==> config.mk <==
export PLATFORM = ihp-sg13g2
export DESIGN_NAME = dlfloat_mac_stream
export DESIGN_NICKNAME = d
export VERILOG_FILES = /design/src/rtl/dlfloat_pkg.sv /design/src/rtl/dlfloat_add_norm.sv /design/src/rtl/dlfloat_mac_stream.sv
export SDC_FILE = /design/constraint.sdc
export NUM_CORES = 1
export LEC_CHECK = 0
export ABC_AREA = 1
export BUFFER_PORTS_ARGS = -buffer_cell sg13g2_buf_4
export CORE_MARGIN = 20
export CORE_UTILIZATION = 55
export CTS_CLUSTER_DIAMETER = 50
export DETAILED_ROUTE_END_ITERATION = 10
export PLACE_DENSITY = 0.85
export SETUP_SLACK_MARGIN = 0.2
export SLEW_MARGIN = 20
export SYNTH_ARGS = -nofsm -noshare
export SYNTH_HDL_FRONTEND = slang
export SYNTH_SLANG_ARGS = --single-unit
==> constraint.sdc <==
create_clock -name clk -period 5 [get_ports clk]
set_input_delay 1 -clock clk [delete_from_list [all_inputs] [get_ports clk]]
set_output_delay 1 -clock clk [all_outputs]
set_load 0.01 [all_outputs]
==> src/rtl/dlfloat_pkg.sv <==
// Shared DLFloat definitions: default field widths, field layout, special words,
// accumulator FSM states and exponent classification helpers.
package dlfloat_pkg;

  localparam int EXP_W_DEF = 6;
  localparam int MAN_W_DEF = 9;
  localparam int BIAS_DEF  = (1 << (EXP_W_DEF - 1)) - 1;
  localparam int W_DEF     = 1 + EXP_W_DEF + MAN_W_DEF;

  typedef struct packed {
    logic                 sign;
    logic [EXP_W_DEF-1:0] exp;
    logic [MAN_W_DEF-1:0] man;
  } dlf_t;

  localparam logic [W_DEF-1:0] NAN_WORD  = '1;
  localparam logic [W_DEF-1:0] ZERO_WORD = '0;

  typedef enum logic [1:0] {IDLE, ACCUM, DRAIN, DONE} state_t;

  // Exponent fields arrive zero-extended so one helper serves every EXP_W.
  function automatic logic is_nan(input logic [31:0] e, input int ew);
    return e == ((32'd1 << ew) - 32'd1);
  endfunction

  function automatic logic is_zero(input logic [31:0] e);
    return e == 32'd0;
  endfunction

endpackage

==> src/rtl/dlfloat_add_norm.sv <==
// Combinational DLFloat adder: align smaller operand, add/subtract magnitudes,
// renormalise on the leading one, truncate, then saturate to NaN or flush to +0.
module dlfloat_add_norm
  import dlfloat_pkg::*;
#(
  parameter int EXP_W = EXP_W_DEF,
  parameter int MAN_W = MAN_W_DEF,
  localparam int W = 1 + EXP_W + MAN_W
) (
  input  logic [W-1:0] a,
  input  logic [W-1:0] b,
  output logic [W-1:0] sum,
  output logic         ovf,
  output logic         unf
);

  localparam int MW = MAN_W + 1;
  localparam int XW = EXP_W + 2;
  localparam logic signed [XW-1:0] E_MAX  = XW'((1 << EXP_W) - 1);
  localparam logic signed [XW-1:0] E_ZERO = '0;

  logic                    sa, sb, a_big, big_s;
  logic [EXP_W-1:0]        ea, eb, big_e, sml_e, shift;
  logic [MAN_W-1:0]        fa, fb;
  logic [MW-1:0]           big_m, sml_m, sml_al;
  logic [MW:0]             raw, norm;
  logic signed [XW-1:0]    e_x;
  int                      lead;
  logic                    unused_norm;

  assign {sa, ea, fa} = a;
  assign {sb, eb, fb} = b;
  assign a_big = a[W-2:0] >= b[W-2:0];
  assign unused_norm = norm[MW] ^ norm[0];

  // NOTE: every always_comb output is given a default first, so no path can leave a latch behind.
  always_comb begin
    sum    = '0;
    ovf    = 1'b0;
    unf    = 1'b0;
    big_s  = a_big ? sa : sb;
    big_e  = a_big ? ea : eb;
    sml_e  = a_big ? eb : ea;
    big_m  = {1'b1, a_big ? fa : fb};
    sml_m  = {1'b1, a_big ? fb : fa};
    shift  = big_e - sml_e;
    sml_al = sml_m >> shift;
    raw    = (sa == sb) ? ({1'b0, big_m} + {1'b0, sml_al})
                        : ({1'b0, big_m} - {1'b0, sml_al});
    lead   = 0;
    for (int i = 0; i <= MW; i++) begin
      if (raw[i]) lead = i;
    end
    // Leading one lands on bit MW; exponent moves by the same amount.
    norm = raw << (MW - lead);
    e_x  = XW'(big_e) + XW'(lead) - XW'(MAN_W);

    if (is_nan(32'(ea), EXP_W) || is_nan(32'(eb), EXP_W)) begin
      sum = '1;
    end else if (is_zero(32'(ea)) && is_zero(32'(eb))) begin
      sum = '0;
    end else if (is_zero(32'(ea))) begin
      sum = b;
    end else if (is_zero(32'(eb))) begin
      sum = a;
    end else if (raw == '0) begin
      sum = '0;
    end else if (e_x >= E_MAX) begin
      sum = '1;
      ovf = 1'b1;
    end else if (e_x <= E_ZERO) begin
      sum = '0;
      unf = 1'b1;
    end else begin
      sum = {big_s, e_x[EXP_W-1:0], norm[MAN_W:1]};
    end
  end

endmodule

==> src/rtl/dlfloat_mac_stream.sv <==
// Streaming DLFloat MAC: framed (a,b) pairs in, sum and pair count out.
// Define DLF_MAC_STATUS_EN for sticky per-frame {nan, ovf, unf} on out_flags.
module dlfloat_mac_stream
  import dlfloat_pkg::*;
#(
  parameter int EXP_W = EXP_W_DEF,
  parameter int MAN_W = MAN_W_DEF,
  parameter int CNT_W = 8,
  localparam int W = 1 + EXP_W + MAN_W
) (
  input  logic             clk,
  input  logic             rst,
  input  logic             clr,
  input  logic             in_valid,
  output logic             in_ready,
  input  logic [W-1:0]     in_a,
  input  logic [W-1:0]     in_b,
  input  logic             in_last,
  output logic             out_valid,
  input  logic             out_ready,
  output logic [W-1:0]     out_data,
  output logic [CNT_W-1:0] out_count,
  output logic [2:0]       out_flags
);

  localparam int MW   = MAN_W + 1;
  localparam int XW   = EXP_W + 2;
  localparam int BIAS = (1 << (EXP_W - 1)) - 1;
  localparam logic signed [XW-1:0] E_MAX  = XW'((1 << EXP_W) - 1);
  localparam logic signed [XW-1:0] E_ZERO = '0;

  state_t               state_q, state_d;
  logic                 accept, res_taken, load_out, prod_vld_q;
  logic [CNT_W-1:0]     cnt_q, cnt_inc;
  logic [W-1:0]         acc_q, prod_q, add_sum, mul_word;
  logic                 add_ovf, add_unf, mul_ovf, mul_unf, mul_nan_in;
  logic                 sa, sb;
  logic [EXP_W-1:0]     ea, eb;
  logic [MAN_W-1:0]     fa, fb, mman;
  logic [2*MW-1:0]      mprod;
  logic signed [XW-1:0] mexp;
  logic                 unused_bits;

  // clr blocks acceptance in the same cycle so a pair is never half-taken.
  assign in_ready  = !rst && !clr && (state_q == IDLE || state_q == ACCUM);
  assign accept    = in_valid && in_ready;
  assign out_valid = (state_q == DONE);
  assign res_taken = (state_q == DONE) && out_ready;
  assign load_out  = (state_q == DRAIN) && !prod_vld_q;
  assign cnt_inc   = cnt_q + 1'b1;

  assign {sa, ea, fa} = in_a;
  assign {sb, eb, fb} = in_b;
  assign mprod = (2*MW)'({1'b1, fa}) * (2*MW)'({1'b1, fb});
  assign mexp  = XW'(ea) + XW'(eb) - XW'(BIAS) + XW'(mprod[2*MW-1]);
  assign mman  = mprod[2*MW-1] ? mprod[2*MW-2 -: MAN_W] : mprod[2*MW-3 -: MAN_W];
  assign unused_bits = ^mprod[MW-2:0];

  always_comb begin
    mul_word   = '0;
    mul_ovf    = 1'b0;
    mul_unf    = 1'b0;
    mul_nan_in = is_nan(32'(ea), EXP_W) || is_nan(32'(eb), EXP_W);
    if (mul_nan_in) begin
      mul_word = '1;
    end else if (is_zero(32'(ea)) || is_zero(32'(eb))) begin
      mul_word = '0;
    end else if (mexp >= E_MAX) begin
      mul_word = '1;
      mul_ovf  = 1'b1;
    end else if (mexp <= E_ZERO) begin
      mul_unf  = 1'b1;
    end else begin
      mul_word = {sa ^ sb, mexp[EXP_W-1:0], mman};
    end
  end

  dlfloat_add_norm #(.EXP_W(EXP_W), .MAN_W(MAN_W)) u_add (
    .a   (acc_q),
    .b   (prod_q),
    .sum (add_sum),
    .ovf (add_ovf),
    .unf (add_unf)
  );

  // NOTE: sequential state uses non-blocking assignments so every register samples pre-edge values.
  always_ff @(posedge clk) begin
    if (rst || clr) begin
      state_q    <= IDLE;
      prod_vld_q <= 1'b0;
      prod_q     <= '0;
      acc_q      <= '0;
      cnt_q      <= '0;
      out_data   <= '0;
      out_count  <= '0;
    end else begin
      state_q    <= state_d;
      prod_vld_q <= accept;
      if (accept) prod_q <= mul_word;
      if (res_taken)       acc_q <= '0;
      else if (prod_vld_q) acc_q <= add_sum;
      if (res_taken)   cnt_q <= '0;
      else if (accept) cnt_q <= cnt_inc;
      if (load_out) begin
        out_data  <= acc_q;
        out_count <= cnt_q;
      end
    end
  end

  always_comb begin
    state_d = state_q;
    case (state_q)
      IDLE, ACCUM: if (accept) state_d = (in_last || &cnt_inc) ? DRAIN : ACCUM;
      DRAIN:       if (!prod_vld_q) state_d = DONE;
      DONE:        if (out_ready) state_d = IDLE;
      default:     state_d = IDLE;
    endcase
  end

`ifdef DLF_MAC_STATUS_EN
  logic [2:0] frm_flags_q;

  always_ff @(posedge clk) begin
    if (rst || clr || res_taken) begin
      frm_flags_q <= '0;
      out_flags   <= '0;
    end else begin
      frm_flags_q <= frm_flags_q
                   | (accept     ? {mul_nan_in, mul_ovf, mul_unf} : 3'b000)
                   | (prod_vld_q ? {1'b0, add_ovf, add_unf}       : 3'b000);
      if (load_out) out_flags <= frm_flags_q;
    end
  end
`else
  logic unused_flags;
  assign unused_flags = ^{mul_nan_in, mul_ovf, mul_unf, add_ovf, add_unf};
  assign out_flags    = 3'b000;
`endif

endmodule
==> results of run 1 <==
-- logic make-up (layout without fill, tap and decap cells) --
logic type / count (synthesis) / in the layout / synth area share (%)
AO/OA/AOI/OAI: 342 / 342 / 19.9
XOR/XNOR: 179 / 179 / 15.8
buffers and inverters: 270 / 593 / 10.5
flip-flops: 67 / 67 / 20.0
multiplexers: 2 / 2 / 0.221
other: 2 / 70 / 0.0884
AND/OR/NAND/NOR: 680 / 680 / 33.5
-- power by group through the flow --
stage,logic (W),clock network (W),registers [W]
after CTS,0.00269,0.000691,0.000760
final,0.00332,0.000690,0.000762
after global placement,0.00233,0,0.000765
after detailed placement,0.00239,0,0.000765
after global routing,0.00358,0.000720,0.000763
after floorplan,0.00197,0,0.000760
-- synth_stat cells --
master    count  share of area (%)
a21o_1       15                1.2
a21oi_1     120                6.6
a21oi_2       6               0.53
a221oi_1      2               0.18
a22oi_1      35                2.3
and2_1       20                1.1
and3_1        1              0.077
buf_1        45                2.0
buf_2        11               0.61
buf_4         5               0.44
buf_8         4               0.57
dfrbpq_1     67                 20
inv_1       200                6.6
inv_2         4               0.18
inv_4         1              0.066
mux2_1        2               0.22
nand2_1     307                 14
nand2_2      29                1.9
nand2b_1     48                2.7
nand2b_2      1              0.088
nand3_1      45                2.5
nand3b_1      4               0.31
nand4_1       8               0.53
nor2_1      129                5.7
nor2_2        7               0.46
nor2b_1      42                2.3
nor2b_2       2               0.15
nor3_1       21                1.2
nor4_1        8               0.53
o21ai_1     164                9.1
or2_1         7               0.39
or4_1         1              0.088
tiehi         1              0.044
tielo         1              0.044
xnor2_1      95                8.4
xor2_1       84                7.4
-- area by class of cell --
cell class                      instances  area [um2]
Inverter                              205        1150
Sequential cell                        67        3300
Clock buffer                           17         749
Clock inverter                         13        70.8
Multi-Input combinational cell       1203       11900
Timing Repair Buffer                  358        3490
Fill cell                            1304        8130
Tie cell                               70         508
-- metal layers --
layer   part of all wire [%]  up-vias  wire length (um)  GRT usage (%)
Metal1                     -     5657                 -              -
Metal2                    50     5179             20700           28.7
Metal3                    37      801             15400           15.1
Metal4                    13       28              5260          0.365
Metal5                  0.35        -               144              0
-- worst reg2reg max path, delay by kind of cell, from the launching register on --
family                    cells  stage delay, ns
buffers and inverters        16            1.29
AOI/OAI and AO/OA             3            0.28
DFF                           1            0.22
and+or+nand+nor              32            2.85
xor gates and xnor gates      3            0.44
-- flip-flops by register name (all words and copies together), names as in the netlist --
| signal | flops |
|---|---|
| cnt_q | 8 |
| out_count | 8 |
| acc_q | 16 |
| prod_q | 16 |
| state_q | 2 |
| prod_vld_q | 1 |
| out_data | 16 |
-- stage by stage --
step,std cells,utilization (%),instance area (um2)
finish,1933,72.3,21200
global route,1933,72.3,21200
CTS,1854,67.8,19900
detailed placement,1722,62.0,18200
global placement,1722,62.0,18200
floorplan,1610,-,17200
-- timing repair --
item                                    CTS  global route
resized for setup                        29           147
endpoints found under the setup margin   28            32
hold buffers                              0             0
pin swaps                                44           132
setup buffers                           102            79
endpoints found under the hold margin     0             0
-- how the worst max path moves through the flow --
| stage | start | to | slack, ns | cells past startpoint |
|---|---|---|---|---|
| floorplan | in_b[2] | prod_q[4]$_SDFFE_PP0P_ | 0.15 | 40 |
| global placement | in_a[5] | prod_q[7]$_SDFFE_PP0P_ | 0.002 | 39 |
| detailed placement | in_a[5] | prod_q[4]$_SDFFE_PP0P_ | -0.25 | 39 |
| CTS | in_b[2] | prod_q[4]$_SDFFE_PP0P_ | 0.20 | 44 |
| global route | in_b[3] | prod_q[2]$_SDFFE_PP0P_ | -0.80 | 45 |
| finish | in_b[3] | prod_q[0]$_SDFFE_PP0P_ | -0.57 | 46 |
==> flow_results.org, run 1 <==
** STA
- Count of final hold-check violations :: 0
- For the pin with the worst max-slew slack, the measured transition is 0.513 ns.
- In this run the tightest slew margin relative to its limit is 79.5%.
- Timing would allow up to 180 MHz.
- Number of max-fanout violations in the final report :: 1
- Hold timing on the final database bottoms out at a slack of 0.287 ns.
- The count of final max-slew check failures is 0.
- After layout, the minimum clock period comes to 5.57 ns.
- Setup violations remaining at the end of the flow were counted as 31.
- For the final routed database, the setup TNS stands at -10.27 ns.
- RSZ-0062 raised after global routing :: true
- Of the available clock period, the critical path in the final layout requires 111%.
- Final setup skew :: 0.00552 ns
- After layout, the worst setup slack is -0.568 ns.

** Worst setup path
- The startpoint identified for the worst register-to-register timing path is acc_q[12]$_SDFFE_PP0P_.
- CP endpoint kind :: flip-flop
- For this design, the slowest cell found on the critical path is xor2_1.
- At the worst endpoint, the required time is 5.16 ns.
- Critical Path AT :: 5.72 ns
- The setup path with the least slack is of type input port to flip-flop.
- Delay of the slowest cell on the worst path :: 0.24 ns
- Together, buffers and inverters on the worst path number 18.
- Crit path max fanout :: 8
- In this run the critical register-to-register path is captured at acc_q[12]$_SDFFE_PP0P_.
- The worst register-to-register path has a depth of 54.
- Reg-to-reg setup timing slack :: -0.22 ns
- Cell type group with the largest total delay on the critical path :: XOR/XNOR gates
- Critical Path Source Type :: input port
- Counting stages on the worst path, the most repeated cell is buf_1.

** Clock network
- Worst skew pair latency :: 0.30 ns
- Clock transition at the register clock pins on the worst setup and hold paths after CTS :: 0.03 ns
- Clk buf depth :: 2
- Clock tree sinks :: 67
- Number of levels the H-tree was split into :: 4
- Buffers inserted during clock tree synthesis total 17.
- CTS tree :: built
- The root buffer cell chosen for the clock tree is buf_8.

** Logic synthesis
- The synthesized design contains 67 register bits.
- In the synthesized netlist, the number of instances is 1542.
- For this run, the number of Yosys warnings is 1.
- A synthesized cell averages 10.7 um2.
- After synthesis, flip-flops and latches occupy 20.0% of the total area.
- Synthesized area :: 16400 um2
- Distinct cell type count of the synthesized netlist :: 36

** Routing
- Via density per instance :: 6.03
- Routed via count :: 11.7k
- For this run, design rule violations remaining after detail routing come to 0.
- The first TritonRoute pass finished after 6 iterations.
- The detailed router finished its first iteration with 842 violations.
- In this run the remaining antenna-violating nets after routing total 0.
- Wire length per cell after detailed routing :: 21.5 um
- Post-detailed-routing wire length :: 41.5 mm

** Power and ir drop
- Switching power share of the total :: 44.1%
- Total leakage power :: 678 nW
- Power spread over the standard cell area amounts to 225 nW/um2.
- Part of the total power dissipated in combinational logic :: 69.6%
- Summed over all nets, the switching power comes to 0.00211 W.
- Sequential cells account for 15.9% of the total power.
- Part of the total power dissipated in the clock network :: 14.4%
- Power comes to 0.00478 W.
- Cell internal power was estimated by the tool at 0.00267 W.
- Max rail drop VDD :: 12400 uV

** Finish
- The number of antenna diodes in the final layout is 0.
- Most frequent cells in the layout :: 257 x buf_1, 247 x nand2_1, 203 x inv_1
- After the last flow step, the layout net total stands at 1960.
- Synthesis-to-layout area growth :: 29.0%
- Leaving out fill and tap cells, the most frequent cell in the layout is buf_1.
- Ratio of cells with drive above 1 in the final layout :: 15.8%

** Floorplanning
- After floorplanning, the core was divided into 45 placement rows.
- The core region is 29300 um2.
- Number of tap cells inserted :: 0
- The initial utilization of the core area, before any placement, comes to 56.0%.
- Floorplan die area :: 45300 um2
- Die Span Y :: 213 um
- Ports placed on the boundary :: 67
- The die is 213 um wide.

** GRT
- Pin count of the biggest net entering global routing :: 17
- Number of global-route vias before repair :: 10.0k
- Overall Global Routing Usage :: 10.6%
- Number of antenna violations at the first check in global routing :: 0
- Total overflow reported by the global router :: 0
- The first global-routing pass estimated 58.7 mm of wire.

** Hold path
- The tightest min-delay check is of the flip-flop to flip-flop type.
- The worst hold path begins at out_data[10]$_SDFFE_PP0P_.
- Counting instances, the worst hold path has a depth of 2.
- End of the worst hold path :: out_data[10]$_SDFFE_PP0P_

** Run status
- The checks that failed: max-fanout violations, negative setup slack.
- Status :: finished, violations left

** Place
- Number of port buffers :: 63
- Estimated wirelength of the detail-placed design :: 27.1 mm
- Post-placement worst setup slack :: -0.249 ns
- The congestion estimate from routability-driven global placement came to 0.542.

** Run
- The tool flagged a number of max-cap violations equal to 0.
(Power assumes the default switching activity.)
==> run 2: changes to the inputs <==
--- a/config.mk
+++ b/config.mk
@@ -5,13 +5,13 @@
 export SDC_FILE = /design/constraint.sdc
 export NUM_CORES = 1
 export LEC_CHECK = 0
-export ABC_AREA = 1
+export ABC_AREA = 0
 export BUFFER_PORTS_ARGS = -buffer_cell sg13g2_buf_4
 export CORE_MARGIN = 20
 export CORE_UTILIZATION = 55
 export CTS_CLUSTER_DIAMETER = 50
 export DETAILED_ROUTE_END_ITERATION = 10
-export PLACE_DENSITY = 0.85
+export PLACE_DENSITY = 0.84
 export SETUP_SLACK_MARGIN = 0.2
 export SLEW_MARGIN = 20
 export SYNTH_ARGS = -nofsm -noshare
==> run 2 against run 1 <==
Compared with the run above:
- global-route usage up 4.1 points
- highest routed layer unchanged
- the flow still finishes with violations (max-fanout violations, negative setup slack)
- count of clock-buffer cells in the layout did not move
- via count grew 72%
- largest power group unchanged
==> flow_results.org, run 2 <==
** Place
- Estimated wirelength of the detail-placed design :: 44.0 mm
- Number of port buffers :: 63
- In this run, placement finished with an instance count of 2302.
- Weighted congestion reported at the end of routability-driven placement :: 0.533
- Placement-stage cell area :: 25000 um2

** Worst setup path
- Cell with the biggest individual delay on the critical path :: xor2_1
- Req. time, crit path :: 5.16 ns
- CP endpoint kind :: flip-flop
- The worst setup path is of the input port to flip-flop kind.
- Reg2Reg Capture Point :: acc_q[11]$_SDFFE_PP0P_
- Most used cell, CP :: buf_1
- Setup slack on the worst reg-to-reg path comes out at -0.45 ns.
- Register-to-Register Path Depth :: 34
- Delay of the slowest cell on the worst path :: 0.24 ns
- Data on the critical path arrives at its endpoint at 6.04 ns.
- The worst register-to-register path begins at prod_q[11]$_SDFFE_PP0P_.
- Crit path max fanout :: 5
- The critical path starts at in_a[2].
- The most critical setup path has its endpoint at prod_q[1]$_SDFFE_PP0P_.
- The worst setup path is launched from an input port.

** Run status
- The final reports fail on max-fanout violations, negative setup slack.
- The run finished, with violations left.

** Run
- Max-cap violations :: 0

** Floorplanning
- Floorplan core area :: 41200 um2
- Die width :: 246 um
- The floorplan has 53 rows.
- Ports placed on the boundary :: 67
- The die is 246 um tall.
- For this configuration, the core starts out at a cell density of 56.6%.
- Floorplan die area :: 60400 um2
- Number of tap cells inserted :: 0

** Logic synthesis
- Biggest area consumer among synthesized cells :: dfrbpq_1
- By instance count, the leading cell after synthesis is nand2_1.
- After synthesis the netlist holds a flip-flop and latch count of 67.
- Among all flip-flop cells after synthesis, the most frequent one is dfrbpq_1.
- Count of yosys warnings during synthesis :: 1
- Yosys attributes the largest share of cell area to dfrbpq_1 14%, nand2_1 9.9%, xnor2_1 7.8%, o21ai_1 7.7%, buf_1 6.3%.
- Proportion of synthesized chip area in sequential cells :: 14.1%
- Averaged over all synthesized cells, the footprint is 11.2 um2.
- After synthesis the cells add up to 23300 um2.
- After synthesis, the largest area contributor takes up 14.1% of total cell area.
- Synthesis instantiated 40 different standard cells from the library.
- Cell types with the highest counts after synthesis :: 317 x nand2_1, 203 x buf_1, 199 x o21ai_1
- Synthesis handed over a netlist of 2088 instances.

** STA
- Minimum clock period :: 5.88 ns
- Static timing analysis puts the maximum clock frequency at 170 MHz.
- Slew HR :: 83.3%
- The number of hold violations in the final report came to 0.
- In the finished design, the share of the clock period the worst path needs comes to 118%.
- The number of max-fanout violations in the final report was 1.
- Slew at the pin closest to its max-slew limit :: 0.420 ns
- Final Slew Violations :: 0
- Setup repair after global routing could not meet its margin everywhere.
- Min Hold Slack :: 0.304 ns
- Worst-case setup margin in the final layout :: -0.881 ns
- Setup total negative slack on the finished layout was measured at -13.84 ns.
- Setup violations, final :: 29
- On the final layout, the worst clock skew is 0.00644 ns.

** GRT
- The total overflow left after global routing is 0.
- The initial antenna violation count came to 0.
- Entering global routing, the biggest net connects 17 pins.
- Global-route wire length before repair :: 108 mm
- Overall Global Routing Usage :: 14.7%
- Number of global-route vias before repair :: 16.3k

** Routing
- Wire length per cell after detailed routing :: 31.5 um
- Routed via count :: 20.1k
- After detailed routing, the number of remaining DRC violations is 0.
- Dividing the detail-routed via count by the number of cells gives 7.59.
- The pre-antenna-repair detailed-routing pass consisted of 5 iterations.
- For this block, the routed nets add up to 83.4 mm of wire.
- First-iteration detailed-routing DRC count :: 2987
- Final antenna-violating net count :: 0

** Finish
- Layout Cells excl Fill :: 2645
- # diodes :: 0
- Relative to the synthesized area, the layout overhead comes to 25.7%.
- Most frequent cells in the layout :: 518 x buf_1, 293 x nand2_1, 199 x o21ai_1
- Leaving out fill and tap cells, the most frequent cell in the layout is buf_1.
- The largest registers in the layout are acc_q: 16 flops, out_data: 16 flops, prod_q: 16 flops.
- The net count of the finished layout is 2672.
- Ratio of cells with drive above 1 in the final layout :: 13.5%
- Summing all non-filler instances in the final layout gives an area of 29300 um2.

** Clock network
- Post-cts hold buffer count :: 0
- The clock net in this run drives a total of 67 sinks.
- Clock tree root buffer cell :: buf_8
- The clock tree synthesis step divided the H-tree into 4 levels.
- Worst skew pair latency :: 0.29 ns
- The clock passes through at most 2 buffers.
- Clock transition at the register clock pins on the worst setup and hold paths after CTS :: 0.03 ns
- Clock tree synthesis inserted a total of 17 buffers.
- CTS tree :: built

** Power and ir drop
- Total leakage power :: 1010 nW
- The design draws 0.00515 W.
- Power spread over the standard cell area amounts to 176 nW/um2.
- Max rail drop VDD :: 5690 uV

** Hold path
- Hold WC Path Type :: flip-flop to flip-flop
run 2: cell count changes after synthesis, sizes merged, moves of 29 or more:
cell and change:
or2 +32, buf +214, a221oi +70, a21oi +41
o21ai +35, inv -135, and2 +37, nor2 +42
xor2 -29, mux2 +42, xnor2 +30
run 2: per-stage QoR:
stage	util, %	setup slack, ns
5_1_grt	71.2	-0.855
3_3_place_gp	60.6	0.0365
2_1_floorplan	-	0.205
3_5_place_dp	60.6	-0.222
4_1_cts	67.7	0.161
6_report	71.2	-0.881
run 2: logic make-up (layout without fill, tap and decap cells):
| kind of cell | count (synthesis) | in the layout | synth area share (%) |
|---|---|---|---|
| buffers and inverters | 349 | 838 | 12.4 |
| xor gates and xnor gates | 180 | 180 | 11.2 |
| DFF | 67 | 67 | 14.1 |
| muxes | 56 | 56 | 5.40 |
| AOI/OAI and AO/OA | 528 | 528 | 23.4 |
| and+or+nand+nor | 906 | 906 | 33.4 |
| other | 2 | 70 | 0.0623 |
run 2: report_power, final:
| group | internal, W | switching [W] | total, W |
|---|---|---|---|
| Sequential | 0.000744 | 0.0000153 | 0.000760 |
| Combinational | 0.00166 | 0.00202 | 0.00368 |
| Clock | 0.000486 | 0.000230 | 0.000717 |
run 2: critical path, delay by kind of cell:
| family | cells | cell delay, ns |
|---|---|---|
| AO/OA/AOI/OAI | 8 | 0.82 |
| XOR/XNOR | 6 | 1.07 |
| buffers and inverters | 28 | 2.43 |
| AND/OR/NAND/NOR | 7 | 0.72 |
run 2: layout make-up:
| type | count | area, um2 |
|---|---|---|
| clock inverters | 13 | 70.8 |
| multi-input cells | 1670 | 17500 |
| fillers | 1677 | 11900 |
| flip-flops and latches | 67 | 3300 |
| inverters | 70 | 388 |
| clock buffers | 17 | 749 |
| repair buffers | 738 | 6780 |
| tie cells | 70 | 508 |
run 2: per-layer routing:
| layer | vias to the layer above | global-route usage [%] | routed length (um) |
|---|---|---|---|
| Metal3 | 2734 | 18.4 | 29400 |
| Metal1 | 8168 | - | - |
| Metal2 | 8973 | 38.4 | 32700 |
| Metal5 | - | 0.125 | 956 |
| Metal4 | 199 | 4.69 | 20400 |
run 2: timing repair:
action,CTS,global route
resized for setup,77,178
cloned,0,0
pin swaps,114,134
setup buffers,240,73
setup endpoints to repair,26,32
run 2: worst min path at each step:
stage / from / endpoint / slack [ns] / depth (start not counted)
6_report: out_data[6]$_SDFFE_PP0P_ / out_data[6]$_SDFFE_PP0P_ / 0.30 / 2
2_1_floorplan: cnt_q[7]$_SDFFE_PP0P_ / out_count[7]$_SDFFE_PP0P_ / 0.27 / 2
4_1_cts: out_data[7]$_SDFFE_PP0P_ / out_data[7]$_SDFFE_PP0P_ / 0.30 / 2
3_3_place_gp: out_data[4]$_SDFFE_PP0P_ / out_data[4]$_SDFFE_PP0P_ / 0.29 / 2
3_5_place_dp: out_count[3]$_SDFFE_PP0P_ / out_count[3]$_SDFFE_PP0P_ / 0.29 / 2
5_1_grt: out_data[6]$_SDFFE_PP0P_ / out_data[6]$_SDFFE_PP0P_ / 0.32 / 2
==> run 3: changes to the inputs <==
--- a/config.mk
+++ b/config.mk
@@ -17,3 +17,4 @@
 export SYNTH_ARGS = -nofsm -noshare
 export SYNTH_HDL_FRONTEND = slang
 export SYNTH_SLANG_ARGS = --single-unit
+export TNS_END_PERCENT = 10
==> run 3 against run 2 <==
Compared with the run above:
- the run still ends with max-fanout violations, negative setup slack unresolved
- utilization down 6.9 points
- clock power down 4.3%
- non-clock buffer count down 266
- first-iteration DRC count down 54%
- cell area down 9.7%
- hold slack worse by 0.0035 ns
- routed wire length down 32%
- die area unchanged
- critical path type is now flip-flop to flip-flop
==> flow_results.org, run 3 (synthesis gave the netlist of run 2 again) <==
** Run status
- The checks that failed: max-fanout violations, negative setup slack.
- The run finished, with violations left.

** Run
- Max-cap violations :: 0

** Floorplanning
- Number of tap cells inserted :: 0
- During I/O placement, the number of pins put on the boundary was 67.
- Standard-cell row count :: 53
- Floorplan core area :: 41200 um2
- For this configuration, the core starts out at a cell density of 56.6%.
- The floorplan step defined a die boundary enclosing 60400 um2.
- Die width :: 246 um
- Die Span Y :: 246 um

** Worst setup path
- Along the worst path, the maximum fanout reaches 7.
- The worst setup path is launched from a flip-flop.
- Most used cell, CP :: buf_2
- STA classifies the critical path endpoint as a flip-flop.
- Reg-to-reg setup timing slack :: -0.21 ns
- Cell with the biggest individual delay on the critical path :: a221oi_1
- Critical path start-end classification :: flip-flop to flip-flop
- Req. time, crit path :: 5.14 ns
- Critical Path AT :: 5.34 ns
- Delay of the slowest cell on the worst path :: 0.26 ns

** Power and ir drop
- The analysis attributes to cell leakage a power of 1060 nW.
- Pwr/cell area :: 142 nW/um2
- Across the VDD grid, the largest voltage drop is 9140 uV.
- Total power for the finished layout comes to 0.00376 W.

** Place
- Summing all placed instances gives a cell area of 24700 um2.
- Number of port buffers :: 63
- Detailed placement ended at an HPWL of 43.8 mm.
- At the end of routability-driven placement, the weighted congestion stood at 0.529.

** Finish
- The repair_antennas step left the layout with diodes totalling 0.
- After the last flow step, the layout net total stands at 2406.
- The finished cells cover 26500 um2.
- The library cell used most frequently in the layout, excluding fill and tap cells, is buf_1.
- Most frequent cells in the layout :: 344 x buf_1, 310 x nand2_1, 199 x o21ai_1
- Compared with the post-synthesis result, the final layout area differs by 13.6%.
- Ratio of cells with drive above 1 in the final layout :: 8.95%
- In the final layout, the registers with the most flip-flops are acc_q: 16 flops, out_data: 16 flops, prod_q: 16 flops.

** Clock network
- Clock tree sinks :: 67
- Clock-pin slew was measured on the worst setup and hold paths at 0.03 ns.
- The later pin in the worst-skew pair is clocked with a latency of 0.29 ns.
- The H-tree was split into 4 levels.
- TritonCTS buffer count :: 17
- The cell sitting at the root of the clock tree is a buf_8.
- Counting along the longest clock path gives a buffer depth of 2.
- CTS tree :: built

** STA
- Number of max-fanout violations in the final report :: 1
- Slew at the pin closest to its max-slew limit :: 0.359 ns
- For the final database, setup skew stands at 0.00410 ns.
- Final period util :: 104%
- Minimum clock period :: 5.21 ns
- Setup repair after global routing could not meet its margin everywhere.
- Across all setup checks in the final design, the least slack found is -0.205 ns.
- Based on the critical path, the design can be clocked at up to 192 MHz.
- Final Slew Violations :: 0
- Count of final hold-check violations :: 0
- Slew HR :: 85.7%
- TNS Setup :: -2.14 ns
- Setup violations remaining at the end of the flow were counted as 13.

** Routing
- For this block, the initial DRC count from the detailed router was 1372.
- After detailed routing, the number of vias per cell comes to 6.69.
- Number of DRC violations after detailed routing :: 0
- The pre-antenna-repair detailed-routing pass consisted of 5 iterations.
- Wire length per cell after detailed routing :: 23.8 um
- Routed via count :: 15.9k
- Final antenna-violating net count :: 0
- Post-detailed-routing wire length :: 56.7 mm

** GRT
- The first global-routing pass estimated 89.4 mm of wire.
- Pin count of the biggest net entering global routing :: 17
- The via count of the first global-routing pass was 14.4k.
- The initial antenna violation count is 0.
- Overall Global Routing Usage :: 11.8%
- Total overflow reported by the global router :: 0

** Hold path
- Hold WC Path Type :: flip-flop to flip-flop
-- run 3: final cells by class --
type | count | area, um2
Timing Repair Buffer | 472 | 4140
Clock buffer | 17 | 749
Clock inverter | 13 | 70.8
Tie cell | 70 | 508
Inverter | 70 | 381
Fill cell | 2195 | 14700
Multi-Input combinational cell | 1670 | 17300
Sequential cell | 67 | 3300
-- run 3: critical path, delay by kind of cell, from the launching register on --
kind	cells	cell delay (ns)
simple gates	12	1.49
compound gates	10	1.29
buf+inv	11	1.25
xor+xnor	3	0.46
mux	2	0.31
flops	1	0.23
-- run 3: report_power, final --
part / internal, W / total [W] / switching (W)
Clock: 0.000486 / 0.000686 / 0.000200
Combinational: 0.00100 / 0.00232 / 0.00132
Sequential: 0.000745 / 0.000757 / 0.0000120
Total: 0.00223 / 0.00376 / 0.00153
-- run 3: through the flow --
stage / worst slack [ns] / util [%] / cells / hold WS, ns
final: -0.205 / 64.3 / 2379 / 0.301
after global routing: -0.505 / 64.3 / 2379 / 0.318
after CTS: 0.113 / 63.4 / 2348 / 0.301
after detailed placement: -0.177 / 60.0 / 2259 / 0.293
after global placement: 0.0154 / 60.0 / 2259 / 0.293
after floorplan: 0.195 / - / 2156 / 0.273
-- run 3: path summary, 6_finish.rpt --
| kind | to | startpoint | depth (start not counted) |
|---|---|---|---|
| worst max register to register | acc_q[6]$_SDFFE_PP0P_ | prod_q[4]$_SDFFE_PP0P_ | 38 |
| worst min register to register | out_data[8]$_SDFFE_PP0P_ | out_data[8]$_SDFFE_PP0P_ | 2 |
| worst max-delay path | acc_q[6]$_SDFFE_PP0P_ | prod_q[4]$_SDFFE_PP0P_ | 38 |
| worst min-delay path | out_data[8]$_SDFFE_PP0P_ | out_data[8]$_SDFFE_PP0P_ | 2 |
-- run 3: per-layer routing --
metal | part of all wire (%) | up-vias | routed length, um | GRT usage, %
Metal5 | 0.22 | - | 126 | 0
Metal4 | 12 | 15 | 6530 | 1.20
Metal3 | 39 | 1117 | 22100 | 16.4
Metal2 | 49 | 7141 | 27900 | 31.5
Metal1 | - | 7636 | - | -
-- run 3: what timing repair did --
item	in CTS	in global routing
endpoints found under the setup margin	28	32
setup buffers	59	31
gates resized for setup	32	31
hold buffers	0	0
pin swaps	44	75
hold endpoints to repair	0	0
